**src/rtl/instr_fetch_queue.sv**
```systemverilog
// Instruction fetch stage: prefetch queue fed by a 1-cycle synchronous imem, head decoded into MIPS fields.
// Optional IFQ_BYPASS_EN: a response arriving at an empty queue is presented combinationally in the same cycle.
module instr_fetch_queue #(
    parameter int ADDR_WIDTH  = 8,
    parameter int QUEUE_DEPTH = 4
) (
    input  logic                               clk,
    input  logic                               rst_n,
    input  logic                               fetch_en,
    input  logic                               flush,
    input  logic [ADDR_WIDTH-1:0]              flush_pc,
    output logic                               imem_req,
    output logic [ADDR_WIDTH-1:0]              imem_addr,
    input  logic [31:0]                        imem_rdata,
    output logic                               out_valid,
    input  logic                               out_ready,
    output logic [ADDR_WIDTH-1:0]              out_pc,
    output logic [31:0]                        out_instr,
    output logic [5:0]                         opcode,
    output logic [4:0]                         rs,
    output logic [4:0]                         rt,
    output logic [4:0]                         rd,
    output logic [4:0]                         shamt,
    output logic [5:0]                         funct,
    output logic [15:0]                        immediate,
    output logic [31:0]                        imm_sext,
    output logic [25:0]                        jump_target,
    output logic [$clog2(QUEUE_DEPTH):0]       q_count
);

    localparam int PTR_W = $clog2(QUEUE_DEPTH);
    localparam int CNT_W = PTR_W + 1;

    logic [ADDR_WIDTH-1:0] fpc;
    logic [ADDR_WIDTH-1:0] inflight_pc;
    logic                  inflight;
    logic [PTR_W-1:0]      head;
    logic [PTR_W-1:0]      tail;
    logic [CNT_W-1:0]      count;
    logic [31:0]           q_instr [QUEUE_DEPTH];
    logic [ADDR_WIDTH-1:0] q_pc    [QUEUE_DEPTH];

    logic                  q_empty;
    logic                  bypass_hit;
    logic [31:0]           head_instr;
    logic [ADDR_WIDTH-1:0] head_pc;
    logic [31:0]           dec_instr;
    logic                  pop;
    logic                  pop_q;
    logic                  push;
    logic [CNT_W:0]        credit;

    assign q_empty = (count == '0);

`ifdef IFQ_BYPASS_EN
    assign bypass_hit = q_empty && inflight;
`else
    assign bypass_hit = 1'b0;
`endif

    assign head_instr = bypass_hit ? imem_rdata  : q_instr[head];
    assign head_pc    = bypass_hit ? inflight_pc : q_pc[head];
    assign out_valid  = !q_empty || bypass_hit;
    assign pop        = out_valid && out_ready;

    // A bypassed word that is accepted never occupies a queue slot.
    assign push  = inflight && !(bypass_hit && out_ready);
    assign pop_q = out_ready && !q_empty;

    // Credits cover queued words plus the one in flight, so the queue cannot overflow.
    assign credit    = {1'b0, count} + (CNT_W+1)'(inflight) - (CNT_W+1)'(pop);
    assign imem_req  = rst_n && fetch_en && !flush && (credit < (CNT_W+1)'(QUEUE_DEPTH));
    assign imem_addr = fpc;
    assign q_count   = count;

    always_ff @(posedge clk or negedge rst_n) begin
        if (!rst_n) begin
            fpc      <= '0;
            inflight <= 1'b0;
            head     <= '0;
            tail     <= '0;
            count    <= '0;
        end else if (flush) begin
            fpc      <= flush_pc;
            inflight <= 1'b0;
            head     <= '0;
            tail     <= '0;
            count    <= '0;
        end else begin
            inflight <= imem_req;
            if (imem_req) fpc <= fpc + ADDR_WIDTH'(1);
            if (push)     tail <= tail + PTR_W'(1);
            if (pop_q)    head <= head + PTR_W'(1);
            unique case ({push, pop_q})
                2'b10:   count <= count + CNT_W'(1);
                2'b01:   count <= count - CNT_W'(1);
                default: count <= count;
            endcase
        end
    end

    // Data storage carries no reset; occupancy is tracked by count alone.
    always_ff @(posedge clk) begin
        if (imem_req) inflight_pc <= fpc;
        if (push && !flush) begin
            q_instr[tail] <= imem_rdata;
            q_pc[tail]    <= inflight_pc;
        end
    end

    assign dec_instr   = out_valid ? head_instr : 32'h0;
    assign out_pc      = out_valid ? head_pc : '0;
    assign out_instr   = dec_instr;
    assign opcode      = dec_instr[31:26];
    assign rs          = dec_instr[25:21];
    assign rt          = dec_instr[20:16];
    assign rd          = dec_instr[15:11];
    assign shamt       = dec_instr[10:6];
    assign funct       = dec_instr[5:0];
    assign immediate   = dec_instr[15:0];
    assign imm_sext    = {{16{dec_instr[15]}}, dec_instr[15:0]};
    assign jump_target = dec_instr[25:0];

endmodule

```
**config.mk**
```make
export PLATFORM = asap7
export DESIGN_NAME = instr_fetch_queue
export DESIGN_NICKNAME = d
export VERILOG_FILES = /design/src/rtl/instr_fetch_queue.sv
export SDC_FILE = /design/constraint.sdc
export NUM_CORES = 1
export LEC_CHECK = 0
export BUFFER_PORTS_ARGS = -buffer_cell BUFx3_ASAP7_75t_R
export CAP_MARGIN = 20
export CORE_UTILIZATION = 46
export CORNER = TC
export DETAILED_ROUTE_END_ITERATION = 8
export PLACE_DENSITY = 0.77
export SKIP_CTS_REPAIR_TIMING = 1
export SLEW_MARGIN = 40
export SYNTH_ARGS = -nofsm -noshare
export SYNTH_HDL_FRONTEND = slang
export SYNTH_SLANG_ARGS = --single-unit
```
**constraint.sdc**
```tcl
# times in ps, capacitances in fF
create_clock -name clk -period 250 [get_ports clk]
set_input_delay 12.5 -clock clk [delete_from_list [all_inputs] [get_ports clk]]
set_output_delay 12.5 -clock clk [all_outputs]
set_load 2 [all_outputs]
```
**asap7_excerpts/config.mk**
```make
# Excerpt of asap7/config.mk
# A value set with ?= is a default, which the design's own settings replace.
export DONT_USE_CELLS          = *x1p*_ASAP7* *xp*_ASAP7*
export DONT_USE_CELLS          += SDF* ICG*
export IO_PLACER_H             ?= M4
export IO_PLACER_V             ?= M5
export MIN_ROUTING_LAYER       ?= M2
export MIN_CLK_ROUTING_LAYER   ?= M4
export MAX_ROUTING_LAYER       ?= M7
```
**asap7_excerpts/tech.lef**
```lef
# Excerpt of asap7/lef/asap7_tech_1x_201209.lef
LAYER M1
  TYPE ROUTING ;
  DIRECTION VERTICAL ;
  PITCH 0.036 ;
  WIDTH 0.018 ;
END M1
LAYER M2
  TYPE ROUTING ;
  DIRECTION HORIZONTAL ;
  WIDTH 0.018 ;
  PITCH 0.045 0.036 ;
END M2
LAYER M3
  TYPE ROUTING ;
  DIRECTION VERTICAL ;
  PITCH 0.036 ;
  WIDTH 0.018 ;
END M3
LAYER M4
  TYPE ROUTING ;
  DIRECTION HORIZONTAL ;
  PITCH 0.048 ;
  WIDTH 0.024 ;
END M4
LAYER M5
  TYPE ROUTING ;
  DIRECTION VERTICAL ;
  PITCH 0.048 ;
  WIDTH 0.024 ;
END M5
LAYER M6
  TYPE ROUTING ;
  DIRECTION HORIZONTAL ;
  PITCH 0.064 ;
  WIDTH 0.032 ;
END M6
LAYER M7
  TYPE ROUTING ;
  DIRECTION VERTICAL ;
  PITCH 0.064 ;
  WIDTH 0.032 ;
  TYPE ROUTING ;
  DIRECTION VERTICAL ;
END M7
# Excerpt of asap7/lef/asap7sc7p5t_28_R_1x_220121a.lef
SITE asap7sc7p5t
  CLASS CORE ;
  SIZE 0.054 BY 0.270 ;
END asap7sc7p5t
```
**asap7_excerpts/setRC.tcl**
```tcl
# Excerpt of asap7/setRC.tcl
# Resistance in kohm and capacitance in fF, per um of wire. Final timing uses extracted values instead.
set_layer_rc -layer M2 -resistance 4.62311E-02 -capacitance 1.84542E-01
set_layer_rc -layer M3 -resistance 3.63251E-02 -capacitance 1.53955E-01
set_layer_rc -layer M4 -resistance 2.03083E-02 -capacitance 1.89434E-01
set_layer_rc -layer M5 -resistance 1.93005E-02 -capacitance 1.71593E-01
set_layer_rc -layer M6 -resistance 1.18619E-02 -capacitance 1.76146E-01
set_layer_rc -layer M7 -resistance 1.25311E-02 -capacitance 1.47030E-01
set_wire_rc -signal -resistance 3.23151E-02 -capacitance 1.73323E-01
set_wire_rc -clock -resistance 5.13971E-02 -capacitance 1.44549E-01
```
**asap7_excerpts/cells.lib**
```liberty
/* An excerpt, not the whole library; the values are those that the flow read. Cells: for some kinds
   of gate, the type with the most total area after synthesis of the first run. It also covers part
   of the worst setup path after layout of the first run. Delay tables are given for some arcs of
   that path. Units and nominal conditions, the same in each file, are given once. Everything else
   is left out. */
/* asap7/lib/NLDM/asap7sc7p5t_AO_RVT_TT_nldm_211120.lib.gz */
library (asap7sc7p5t_AO_RVT_TT_nldm_211120) {
  delay_model : table_lookup;
  capacitive_load_unit (1,ff);
  leakage_power_unit : "1pW";
  time_unit : "1ps";
  voltage_unit : "1V";
  nom_temperature : 25;
  nom_voltage : 0.7;
  operating_conditions (PVT_0P7V_25C) {
    process : 1;
    temperature : 25;
    voltage : 0.7;
  }
  cell (AO21x1_ASAP7_75t_R) {
    area : 0.08748;
    leakage_power () {
      value : 121.333;
    }
    pin (Y) {
      direction : output;
      function : "(A1 * A2) + (B)";
    }
    pin (A1) {
      direction : input;
      capacitance : 0.556025;
      rise_capacitance : 0.556025;
      fall_capacitance : 0.547479;
    }
    pin (A2) {
      direction : input;
      capacitance : 0.57002;
      rise_capacitance : 0.57002;
      fall_capacitance : 0.56961;
    }
    pin (B) {
      direction : input;
      capacitance : 0.570737;
      rise_capacitance : 0.56451;
      fall_capacitance : 0.570737;
    }
  }
}
/* asap7/lib/NLDM/asap7sc7p5t_INVBUF_RVT_TT_nldm_220122.lib.gz */
library (asap7sc7p5t_INVBUF_RVT_TT_nldm_211120) {
  lu_table_template (delay_template_7x7_x1) {
    variable_1 : input_net_transition;
    variable_2 : total_output_net_capacitance;
  }
  cell (BUFx2_ASAP7_75t_R) {
    area : 0.0729;
    leakage_power () {
      value : 136.426;
    }
    pin (Y) {
      direction : output;
      function : "A";
    }
    pin (A) {
      direction : input;
      capacitance : 0.534279;
      rise_capacitance : 0.534279;
      fall_capacitance : 0.53423;
    }
  }
  cell (BUFx3_ASAP7_75t_R) {
    area : 0.08748;
    pin (Y) {
      direction : output;
      function : "A";
      timing () {
        related_pin : "A";
        timing_sense : positive_unate;
        timing_type : combinational;
        cell_fall (delay_template_7x7_x1) {
          index_1 ("5, 10, 20, 40, 80, 160, 320");
          index_2 ("1.44, 2.88, 5.76, 11.52, 23.04, 46.08, 92.16");
          values ( \
            "16.6395, 18.8667, 22.6254, 29.2754, 41.9648, 67.0208, 116.975", \
            "18.3329, 20.5664, 24.3236, 30.9962, 43.6936, 68.7655, 118.733", \
            "22.0225, 24.2364, 27.9728, 34.4761, 47.1618, 72.2073, 122.171", \
            "28.2286, 30.5576, 34.4179, 41.1153, 53.6814, 78.6843, 128.637", \
            "36.802, 39.3076, 43.3931, 50.3196, 63.009, 88.0221, 137.98", \
            "48.5232, 51.374, 55.7983, 62.9923, 75.8811, 100.929, 150.946", \
            "64.3952, 67.6884, 72.6856, 80.5673, 93.6845, 118.575, 168.232" \
          );
        }
      }
    }
    pin (A) {
      direction : input;
      capacitance : 0.62959;
      rise_capacitance : 0.62959;
      fall_capacitance : 0.629566;
    }
  }
}
/* asap7/lib/NLDM/asap7sc7p5t_OA_RVT_TT_nldm_211120.lib.gz */
library (asap7sc7p5t_OA_RVT_TT_nldm_211120) {
  lu_table_template (delay_template_7x7_x1) {
    variable_1 : input_net_transition;
    variable_2 : total_output_net_capacitance;
  }
  cell (OA21x2_ASAP7_75t_R) {
    area : 0.10206;
    pin (Y) {
      direction : output;
      function : "(A1 * B) + (A2 * B)";
      timing () {
        related_pin : "A1";
        timing_sense : positive_unate;
        timing_type : combinational;
        cell_fall (delay_template_7x7_x1) {
          index_1 ("5, 10, 20, 40, 80, 160, 320");
          index_2 ("1.44, 2.88, 5.76, 11.52, 23.04, 46.08, 92.16");
          values ( \
            "23.8591, 27.3456, 33.0815, 43.1277, 62.1637, 99.7438, 174.61", \
            "25.1168, 28.5936, 34.3381, 44.4101, 63.4601, 101.034, 175.903", \
            "27.6404, 31.1131, 36.8611, 46.9376, 66.0017, 103.549, 178.44", \
            "32.2388, 35.7356, 41.5246, 51.5884, 70.4543, 108.009, 182.874", \
            "39.1001, 42.8197, 48.804, 59.0562, 78.017, 115.582, 190.418", \
            "49.133, 53.105, 59.41, 69.9982, 89.3092, 126.96, 201.885", \
            "63.2581, 67.6833, 74.4906, 85.5832, 104.962, 142.539, 217.486" \
          );
        }
      }
    }
    pin (A1) {
      direction : input;
      capacitance : 0.554684;
      rise_capacitance : 0.547145;
      fall_capacitance : 0.554684;
    }
    pin (A2) {
      direction : input;
      capacitance : 0.584891;
      rise_capacitance : 0.583924;
      fall_capacitance : 0.584891;
    }
    pin (B) {
      direction : input;
      capacitance : 0.572654;
      rise_capacitance : 0.572654;
      fall_capacitance : 0.565111;
    }
  }
}
/* asap7/lib/NLDM/asap7sc7p5t_SEQ_RVT_TT_nldm_220123.lib */
library (asap7sc7p5t_SEQ_RVT_TT_nldm_220123) {
  lu_table_template (delay_template_7x7) {
    variable_1 : input_net_transition;
    variable_2 : total_output_net_capacitance;
  }
  cell (DFFASRHQNx1_ASAP7_75t_R) {
    area : 0.37908;
    pin (QN) {
      direction : output;
      function : "IQN";
      timing () {
        related_pin : "CLK";
        timing_sense : non_unate;
        timing_type : rising_edge;
        cell_rise (delay_template_7x7) {
          index_1 ("5, 10, 20, 40, 80, 160, 320");
          index_2 ("0.72, 1.44, 2.88, 5.76, 11.52, 23.04, 46.08");
          values ( \
            "51.286, 56.4726, 65.0016, 79.1087, 103.387, 149.391, 240.437", \
            "53.0107, 58.1956, 66.7304, 80.8384, 105.117, 151.12, 242.151", \
            "56.3661, 61.5683, 70.0939, 84.197, 108.496, 154.343, 245.679", \
            "61.9452, 67.1315, 75.668, 89.7751, 114.05, 160.054, 251.087", \
            "69.8395, 75.034, 83.5705, 97.6775, 121.97, 167.944, 259.157", \
            "80.5917, 85.7686, 94.3048, 108.414, 132.658, 178.637, 269.669", \
            "94.6007, 99.7828, 108.309, 122.414, 146.703, 192.672, 283.54" \
          );
        }
      }
    }
    pin (CLK) {
      direction : input;
      capacitance : 0.462899;
      rise_capacitance : 0.462899;
      fall_capacitance : 0.461096;
    }
    pin (D) {
      direction : input;
      capacitance : 0.561679;
      rise_capacitance : 0.561679;
      fall_capacitance : 0.558755;
    }
    pin (RESETN) {
      direction : input;
      capacitance : 0.73979;
      rise_capacitance : 0.73979;
      fall_capacitance : 0.737324;
    }
    pin (SETN) {
      direction : input;
      capacitance : 1.07945;
      rise_capacitance : 1.07724;
      fall_capacitance : 1.07945;
    }
    ff (IQN,IQNN) {
      clear : "!SETN";
      clocked_on : "CLK";
      next_state : "!D";
      preset : "!RESETN";
    }
  }
  cell (DFFHQNx1_ASAP7_75t_R) {
    area : 0.2916;
    leakage_power () {
      value : 229.737;
    }
    pin (QN) {
      direction : output;
      function : "IQN";
    }
    pin (CLK) {
      direction : input;
      capacitance : 0.474736;
      rise_capacitance : 0.474467;
      fall_capacitance : 0.474736;
    }
    pin (D) {
      direction : input;
      capacitance : 0.558822;
      rise_capacitance : 0.558822;
      fall_capacitance : 0.555706;
    }
    ff (IQN,IQNN) {
      clocked_on : "CLK";
      next_state : "!D";
    }
  }
}
```
==> Cells and area after synthesis of the first run, for the excerpt's cell types <==
{ "synth_cells_by_type": {"columns": ["cell_type", "n", "area_um2"], "rows": [
  ["DFFHQNx1", 168, 48.989],
  ["BUFx2", 168, 12.247],
  ["AO21x1", 129, 11.285],
  ["DFFASRHQNx1", 16, 6.065],
  ["OA21x2", 59, 6.022],
  ["BUFx3", 9, 0.787],
  ["other types (28)", 523, 46.685],
  ["total", 1072, 132.080]
]} }

==> Slew, load and delay along the final worst setup path of the first run <==
With extracted wires. A load is pins plus wire; the timer also models wire resistance, so a delay can differ from the table's value at that load.
{ "layout_launch": {"path_kind": "register -> output", "launch_clock_arrival_ps": 84.4} }
{ "layout_arcs": {"columns": ["cell_type", "pins", "edge_in_out", "wire_delay_in_ps", "in_slew_ps", "fanout", "output_load_fF", "arc_delay_ps", "t_out_ps"], "rows": [
  ["DFFASRHQNx1", "CLK->QN", "rise->rise", 0.0, 16.6, 2, 1.81, 62.6, 146.9],
  ["BUFx6f", "A->Y", "rise->rise", 0.1, 30.0, 11, 13.82, 29.5, 176.6],
  ["BUFx24", "A->Y", "rise->rise", 2.4, 27.3, 34, 28.92, 32.8, 211.8],
  ["NAND2x1", "A->Y", "rise->fall", 5.4, 29.1, 1, 0.47, 10.9, 228.1],
  ["OA211x2", "B->Y", "fall->fall", 0.0, 11.7, 1, 0.63, 35.1, 263.2],
  ["OA21x2", "A1->Y", "fall->fall", 0.0, 12.7, 5, 3.71, 30.7, 293.9],
  ["BUFx3", "A->Y", "fall->fall", 0.6, 19.8, 1, 2.25, 23.1, 317.6]
]} }
{ "layout_capture": {"arrival_time_ps": 317.9, "t_required_ps": 237.5, "slack_ps": -80.4} }

==> summary.txt, run 1 <==
Detailed routing
  • Post-route ant nets: 0
  • Wirelength, routed: 2610 um
  • Wire per inst: 1.80 um
  • Drt via density: 6.57
  • DR iter-0 viols: 175
  • Vias post-DR: 9521
  • DRT Pass-1 Iters: 4
  • Remaining DRCs: 0

Clocking
  • Clock sinks: 184
  • Clock Latency Late Sink: 88 ps
  • CTS Root Cell: BUFx4
  • TritonCTS buffer count: 17
  • CTS max path bufs: 2
  • Clock tree from TritonCTS: built
  • H-tree Lvls: 4
  • Worst-path clk slew: 17 ps

Timing
  • Period Utilization, post-route: 132%
  • Worst Tran Pin Value: 95.6 ps
  • Pins Over Slew Limit: 0
  • F_max: 3.03 GHz
  • Max_slew headroom: 70.1%
  • Setup TNS Final: -11080 ps
  • Fin. Hold Viols: 0
  • Clock period minus final worst setup slack: 330 ps
  • Final worst slack: -80.4 ps
  • Setup violations, final: 150
  • Worst Skew: 9.01 ps
  • RSZ-0062 raised after global routing: true

Global route
  • Vias in the first global route: 8279
  • Congestion Overflow GR: 0
  • Largest net degree at the start of global routing: 49
  • First-pass GRT wire length: 3980 um
  • GR Util All Layers: 8.31%

Logic synthesis
  • Mean area per synthesized cell: 0.123 um^2
  • Fraction of registers with async set or reset after synthesis: 8.70%
  • Synth Flop Type: DFFHQNx1
  • Sequential cell area fraction in the yosys report: 41.7%
  • Gate Count Post-Synth: 1072
  • Mapped Area: 132 um^2
  • Post-synth top area share: 37.1%
  • FF+latch count, synth: 184
  • Ys Warns: 1
  • Area leader, netlist: DFFHQNx1
  • Cell variety after synth: 34
  • Synth top area cells: DFFHQNx1, BUFx2, AO21x1, OA211x2, NAND2x1

Floorplanning
  • Die W: 18.9 um
  • Die height: 18.9 um
  • Die area: 359 um^2
  • Initial Util: 46.7%
  • Core Region: 283 um^2
  • Total I/O pin count: 204
  • # rows: 62

Critical path
  • CP max-delay cell: DFFASRHQNx1
  • CP Class: reg2out
  • Crit path buf inv count: 3
  • CP Launch Type: register
  • Critical path capture point type: output port
  • Critical path fanouts, max: 34
  • Cell family with most CP delay: buffers and inverters
  • CP peak stage delay: 63 ps
  • Arr. time, crit path: 318 ps
  • CP cell instances: BUFx6f, BUFx24, NAND2x1, OA211x2, OA21x2, BUFx3
  • WP data required: 238 ps
  • Worst R2R Setup Slack: -1 ps

Cells and area
  • Layout Utilization: 57.2%
  • P&R area growth vs syn: 22.5%
  • Commonest non-fill, non-tap cell in the layout: BUFx3
  • Share of cells above drive strength 1: 49.8%
  • Fin nets: 1358
  • Finished layout cell area: 162 um^2
  • Layout Cells excl Fill: 1449
  • Diodes inserted: 0
  • Most frequent cells in the layout: BUFx3, DFFHQNx1, BUFx2

Flow run
  • Max-Cap Viols: 0

Min path
  • Min-delay worst type: in2reg

Status
  • Failing checks: setup timing
  • Status: finished, violations left

Placed design
  • DPL Wire Length: 1730 um
  • DP Area: 145 um^2
  • Placed cell count: 1269
  • Worst slack at placement: -3.18 ps
  • IO buf count: 203
  • Gpl congestion: 0.534

Power
  • Leak: 170 nW
  • P per Cell Area: 19000 nW/um^2
  • Peak VDD IR: 7.68 mV
-- Yosys cell counts, types with 2 or more instances --
master	n
OA211x2	82
NAND2x1	98
BUFx3	9
INVx1	98
XNOR2x2	2
NOR3x1	2
NOR2x1	69
OA21x2	59
XOR2x2	2
BUFx2	168
AOI21x1	26
DFFASRHQNx1	16
AND4x1	6
DFFHQNx1	168
OAI21x1	2
AND3x1	13
OR3x1	5
AOI211x1	5
OR4x1	5
AO21x1	129
AO221x1	7
AND2x2	88
BUFx6f	2
-- final timing paths --
check,end,start,depth (start not counted)
setup / recovery,jump_target[11],head[0],6
hold / removal,q_instr[3][23],imem_rdata[23],5
setup reg to reg,q_instr[0][19],inflight,5
hold reg to reg,q_pc[0][3],q_pc[0][3],1
max in group asynchronous,head[1],rst_n,6
min in group asynchronous,inflight,rst_n,6
-- kinds of logic (layout without fill, tap and decap cells) --
kind of cell | after synthesis | in the layout | synth area share, %
AOI/OAI and AO/OA | 313 | 313 | 24.7
and+or+nand+nor | 290 | 290 | 19.6
buffers and inverters | 280 | 518 | 13.5
DFF | 184 | 184 | 41.7
xor gates and xnor gates | 4 | 4 | 0.486
other | 1 | 16 | 0.0331
-- state kept, by name, indices dropped and copies added, names as in the netlist --
register     flops
q_count          3
head             2
q_pc            32
imem_addr        8
tail             2
inflight_pc      8
q_instr        128
inflight         1
-- worst min-delay path, cell delays in order --
cell and delay (ps):
BUFx2 15, BUFx2 17, BUFx3 16, BUFx2 20, AO21x1 21
-- layer usage --
| metal | part of all wire (%) | up-vias | wire, um | track usage [%] |
|---|---|---|---|---|
| M4 | 10 | 110 | 264 | 2.73 |
| M3 | 49 | 550 | 1270 | 16.6 |
| M6 | 0 | 0 | 0 | 0 |
| M1 | - | 3875 | - | - |
| M5 | 3.0 | 0 | 77 | 2.16 |
| M2 | 38 | 4986 | 998 | 19.1 |
| M7 | 0 | - | 0 | 0 |
-- through the flow --
stage	hold slack, ps	power, mW
after detailed placement	31.8	2.37
after floorplan	-8.66	2.07
after global routing	0.142	3.16
final	1.51	3.07
after CTS	-60.8	3.03
after global placement	31.9	2.36
-- report_power, final --
| group | internal, mW | switching, mW |
|---|---|---|
| Sequential | 1.02 | 0.0793 |
| Combinational | 0.700 | 0.591 |
| Clock | 0.359 | 0.320 |
-- final cells by class --
cell class                      count  area (um^2)
Tie cell                           16        0.700
Inverter                          100         4.48
Timing Repair Buffer              387         33.6
Clock inverter                      9         1.01
Clock buffer                       22         4.17
Tap cell                          124         3.62
Fill cell                        1399          121
Multi-Input combinational cell    607         59.2
Sequential cell                   184         55.1
No activity file was read; power rests on OpenSTA's default activity.
==> inputs of run 2 (changes only) <==
--- a/config.mk
+++ b/config.mk
@@ -7,10 +7,11 @@
 export LEC_CHECK = 0
 export BUFFER_PORTS_ARGS = -buffer_cell BUFx3_ASAP7_75t_R
 export CAP_MARGIN = 20
-export CORE_UTILIZATION = 46
+export CORE_UTILIZATION = 51
 export CORNER = TC
 export DETAILED_ROUTE_END_ITERATION = 8
-export PLACE_DENSITY = 0.77
+export GPL_TIMING_DRIVEN = 0
+export PLACE_DENSITY = 0.84
 export SKIP_CTS_REPAIR_TIMING = 1
 export SLEW_MARGIN = 40
 export SYNTH_ARGS = -nofsm -noshare
==> summary.txt, run 2 (synthesized netlist as in run 1, its figures left out) <==
Timing
  • Clock period minus final worst setup slack: 353 ps (+22.8 ps)
  • Pins Over Slew Limit: 0 (unchanged)
  • Max_slew headroom: 78.0% (+7.9 points)
  • RSZ-0062 raised after global routing: true
  • Final worst slack: -103 ps (-22.8 ps)
  • Fin. Hold Viols: 0 (unchanged)
  • Hold Slack: 1.66 ps (+0.151 ps)
  • Worst Tran Pin Value: 70.3 ps (-25.3 ps)
  • Setup violations, final: 161 (+7.3%)
  • Period Utilization, post-route: 141% (+9.1 points)
  • F_max: 2.83 GHz (-6.5%)
  • Worst Skew: 5.92 ps (-3.09 ps)

Clocking
  • Worst-path clk slew: 18 ps (about the same)
  • CTS max path bufs: 2 (unchanged)
  • H-tree Lvls: 4 (unchanged)
  • Clock tree from TritonCTS: built
  • CTS Root Cell: BUFx4
  • TritonCTS buffer count: 17 (unchanged)
  • Clock sinks: 184 (unchanged)
  • Clock Latency Late Sink: 86 ps (about the same)

Floorplanning
  • Die area: 327 um^2 (-8.8%)
  • Core Region: 255 um^2 (-9.7%)
  • Initial Util: 51.7% (+5.0 points)
  • Total I/O pin count: 204 (unchanged)
  • Die height: 18.1 um (-4.5%)
  • # rows: 59 (-4.8%)
  • Die W: 18.1 um (-4.5%)

Detailed routing
  • M4 WL: 404 um (+53%)
  • M3 wire length: 1650 um (+30%)
  • Remaining DRCs: 0 (unchanged)
  • DRT Pass-1 Iters: 4 (unchanged)
  • Drt via density: 6.72 (+2.3%)
  • DR top layer: M5
  • Post-route ant nets: 0 (unchanged)
  • M2 Wirelength: 1120 um (+12%)
  • Vias post-DR: 10900 (+14%)
  • DR iter-0 viols: 182 (+4.0%)
  • Wire per inst: 2.01 um (+12%)
  • Wirelength, routed: 3260 um (+25%)

Cells and area
  • Filler cells: 1064 (-24%)
  • Layout Utilization: 70.8% (+14 points)
  • Most frequent cells in the layout: BUFx3, BUFx2, DFFHQNx1
  • P&R area growth vs syn: 36.9%
  • Diodes inserted: 0 (unchanged)
  • Finished layout cell area: 181 um^2 (+12%)
  • Share of cells above drive strength 1: 56.0% (+6.1 points)
  • Biggest register: q_instr
  • Fin nets: 1536 (+13%)
  • Commonest non-fill, non-tap cell in the layout: BUFx3
  • Top flop regs: q_instr (128), q_pc (32)
  • Max reg flops: 128 (unchanged)

Status
  • Failing checks: setup timing
  • Status: finished, violations left

Min path
  • Min-delay worst type: in2reg
  • Hold path start: imem_rdata[27]
  • Hold Path Cell Cnt: 5 (unchanged)

Placed design
  • IO buf count: 202 (-0.49%)
  • Worst slack at placement: -37.8 ps (-34.7 ps)
  • DP Area: 154 um^2 (+6.4%)
  • Gpl congestion: 0.559 (+4.8%)
  • DPL Wire Length: 2100 um (+22%)

Power
  • Peak VDD IR: 11.2 mV (+46%)
  • Leak: 212 nW (+25%)
  • P per Cell Area: 19300 nW/um^2 (+2.0%)

Global route
  • Vias in the first global route: 9133 (+10%)
  • Largest net degree at the start of global routing: 22 (-55%)
  • GR Util All Layers: 10.6% (+2.3 points)
  • First-pass GRT wire length: 4500 um (+13%)
  • Congestion Overflow GR: 0 (unchanged)

Critical path
  • Critical path capture point type: output port
  • Worst r2r src: q_count[2]
  • WP data required: 238 ps (about the same)
  • Critical path fanouts, max: 7 (-79%)
  • CP Launch Type: register
  • Beginning of the critical path: head[0]
  • Reg2reg path depth: 6 (+1)
  • CP Class: reg2out
  • Arr. time, crit path: 341 ps (+23 ps)

Flow run
  • Max-Cap Viols: 0 (unchanged)
[run 2: cell count changes in the layout (fill, tap and decap cells not counted), moves of 7 or more]
cell,before,now
BUFx12f,1,15
BUFx2,146,214
BUFx3,221,260
BUFx4f,5,12
BUFx6f,14,67
[run 2: stage by stage]
step,instances,setup TNS (ps),power (mW)
after floorplan,1087,0,2.07
after global placement,1407,-2150,2.57
after detailed placement,1407,-2416,2.58
after CTS,1438,-16157,3.21
after global routing,1621,-15165,3.59
final,1621,-13631,3.50
[run 2: path summary, 6_finish.rpt]
path                                   to  slack, ps
setup / recovery             imm_sext[31]       -103
hold / removal             q_instr[3][27]          2
setup reg to reg             imem_addr[2]         -9
hold reg to reg                q_pc[2][0]         53
max in group asynchronous         head[0]        211
min in group asynchronous    imem_addr[7]          9
[run 2: critical path, stage by stage (launching register included)]
cell,delay (ps)
DFFASRHQNx1,67
BUFx6f,29
BUFx12f,23
BUFx12f,20
OA211x2,36
OA21x2,35
BUFx3,23
BUFx6f,17
[run 2: power breakdown]
group	total, mW	internal, mW	switching (mW)	leakage, nW
Clock	0.651	0.338	0.313	6.47
Combinational	1.75	1.03	0.714	165
Sequential	1.10	1.02	0.0805	39.8
[run 2: final cells by class]
| type | count | area (um^2) | share of cell area (%) |
|---|---|---|---|
| sequential | 184 | 55.1 | 30.4 |
| tap | 118 | 3.44 | 1.90 |
| clock inverter | 7 | 0.539 | 0.298 |
| multi-input combinational | 610 | 59.6 | 33.0 |
| inverter | 100 | 4.48 | 2.48 |
| timing repair buffer | 382 | 34.6 | 19.1 |
| clock buffer | 24 | 4.10 | 2.27 |
| tie | 16 | 0.700 | 0.387 |
| buffer | 180 | 18.4 | 10.2 |
[run 2: layer usage]
layer	GRT usage, %	up-vias
M7	0	-
M6	0	0
M5	2.22	0
M4	2.99	129
M3	21.9	800
M2	24.5	5732
M1	-	4237
==> inputs of run 3 (changes only) <==
--- a/config.mk
+++ b/config.mk
@@ -11,6 +11,7 @@
 export CORNER = TC
 export DETAILED_ROUTE_END_ITERATION = 8
 export GPL_TIMING_DRIVEN = 0
+export MAX_ROUTING_LAYER = M5
 export PLACE_DENSITY = 0.84
 export SKIP_CTS_REPAIR_TIMING = 1
 export SLEW_MARGIN = 40
==> summary.txt, run 3 (synthesized netlist as in run 1, its figures left out) <==
Status
  • Status: finished, violations left
  • Failing checks: setup timing

Detailed routing
  • Vias post-DR: 10500 (-3.4%)
  • Wirelength, routed: 3130 um (-4.1%)
  • Wire per inst: 1.96 um (-2.5%)
  • Drt via density: 6.60 (-1.8%)
  • DRT Pass-1 Iters: 4 (unchanged)
  • DR iter-0 viols: 158 (-13%)
  • Post-route ant nets: 0 (unchanged)
  • Remaining DRCs: 0 (unchanged)

Placed design
  • DP Area: 154 um^2 (unchanged)
  • IO buf count: 202 (unchanged)
  • Gpl congestion: 0.601 (+7.5%)
  • DPL Wire Length: 2100 um (unchanged)
  • Worst slack at placement: -37.9 ps (-0.0687 ps)

Floorplanning
  • Die W: 18.1 um (unchanged)
  • Die height: 18.1 um (unchanged)
  • Core Region: 255 um^2 (unchanged)
  • Die area: 327 um^2 (unchanged)
  • Initial Util: 51.7% (unchanged)
  • Total I/O pin count: 204 (unchanged)
  • # rows: 59 (unchanged)

Power
  • P per Cell Area: 19400 nW/um^2 (+0.34%)
  • Total Power: 3.39 mW (-3.1%)
  • Peak VDD IR: 12.0 mV (+7.4%)
  • Leak: 194 nW (-8.2%)

Critical path
  • Cell family with most CP delay: buffers and inverters
  • CP max-delay cell: DFFASRHQNx1
  • Critical path capture point type: output port
  • Crit path buf inv count: 5 (unchanged)
  • Arr. time, crit path: 339 ps (-2 ps)
  • CP cell instances: BUFx6f, BUFx12f, BUFx12f, OA211x2, OA21x2, BUFx3, BUFx6f
  • WP data required: 238 ps (about the same)
  • CP peak stage delay: 67 ps (about the same)
  • CP Launch Type: register
  • Critical path fanouts, max: 7 (unchanged)
  • CP Class: reg2out

Global route
  • First-pass GRT wire length: 4500 um (about the same)
  • Vias in the first global route: 9119 (-0.15%)
  • GR Util All Layers: 13.8% (+3.2 points)
  • Largest net degree at the start of global routing: 22 (unchanged)
  • Congestion Overflow GR: 0 (unchanged)

Timing
  • Worst Skew: 6.05 ps (+0.127 ps)
  • Period Utilization, post-route: 141% (-0.67 points)
  • Clock period minus final worst setup slack: 351 ps (-1.69 ps)
  • Worst Tran Pin Value: 71.2 ps (+0.843 ps)
  • Fin. Hold Viols: 0 (unchanged)
  • Final worst slack: -101 ps (+1.69 ps)
  • Pins Over Slew Limit: 0 (unchanged)
  • F_max: 2.84 GHz (+0.48%)
  • Max_slew headroom: 77.8% (-0.26 points)
  • Setup violations, final: 228 (+42%)
  • RSZ-0062 raised after global routing: true

Cells and area
  • Biggest register: q_instr
  • Max reg flops: 128 (unchanged)
  • Most frequent cells in the layout: BUFx2, BUFx3, DFFHQNx1
  • Filler cells: 1158 (+8.8%)
  • Finished layout cell area: 175 um^2 (-3.5%)
  • Fin nets: 1509 (-1.8%)
  • Share of cells above drive strength 1: 54.9% (-1.0 points)
  • Commonest non-fill, non-tap cell in the layout: BUFx2
  • Top flop regs: q_instr (128), q_pc (32)
  • P&R area growth vs syn: 32.2%
  • Diodes inserted: 0 (unchanged)

Clocking
  • Clock tree from TritonCTS: built
  • CTS Root Cell: BUFx4
  • Clock Latency Late Sink: 86 ps (about the same)
  • Worst-path clk slew: 17 ps (about the same)
  • TritonCTS buffer count: 17 (unchanged)
  • CTS max path bufs: 2 (unchanged)
  • Clock sinks: 184 (unchanged)
  • H-tree Lvls: 4 (unchanged)

Min path
  • Min-delay worst type: in2reg

Flow run
  • Max-Cap Viols: 0 (unchanged)
run 3: where the power goes:
part	total [mW]	internal [mW]	switching (mW)	leakage (nW)
logic	1.64	0.946	0.691	148
clock network	0.650	0.338	0.313	6.47
registers	1.10	1.02	0.0800	39.8
total	3.39	2.31	1.08	194
run 3: area by class of cell:
class                   instances  area (um^2)  area share, %
repair buffers                355         30.9           17.7
plain buffers                 180         15.8           9.06
flip-flops and latches        184         55.1           31.5
tie cells                      16        0.700          0.401
clock inverters                 7        0.539          0.309
clock buffers                  24         4.10           2.35
multi-input cells             610         59.5           34.1
inverters                     100         4.48           2.56
well taps                     118         3.44           1.97
run 3: stage by stage:
stage | hold WS (ps) | setup TNS (ps) | instances | utilization, %
floorplan | -8.66 | 0 | 1087 | -
global placement | 16.8 | -2160 | 1407 | 60.4
detailed placement | 16.6 | -2425 | 1407 | 60.4
CTS | -76.4 | -16181 | 1438 | 62.2
global route | -0.544 | -15952 | 1594 | 68.3
finish | 1.91 | -13869 | 1594 | 68.3
run 3: layer usage:
metal  wire (um)  GRT usage, %  part of all wire (%)  up-vias
M5            94          2.28                   3.0        0
M4           338          2.72                    11      116
M6             0             -                     0        0
M2          1130          24.8                    36     5533
M7             0             -                     0        -
M1             -             -                     -     4183
M3          1560          21.8                    50      693
run 3: path summary, 6_finish.rpt:
kind	start	end	slack [ps]	cells past startpoint
worst max-delay path	head[0]	imm_sext[31]	-101	7
worst min-delay path	imem_rdata[27]	q_instr[3][27]	2	5
worst max register to register	inflight	q_instr[0][10]	-13	6
worst min register to register	q_pc[2][0]	q_pc[2][0]	53	1
max in group asynchronous	rst_n	head[0]	211	6
min in group asynchronous	rst_n	imem_addr[7]	9	6
run 3: tightest hold or removal path: stages:
cell and delay, ps:
BUFx2 15, BUFx2 17, BUFx3 16, BUFx2 20, AO21x1 21
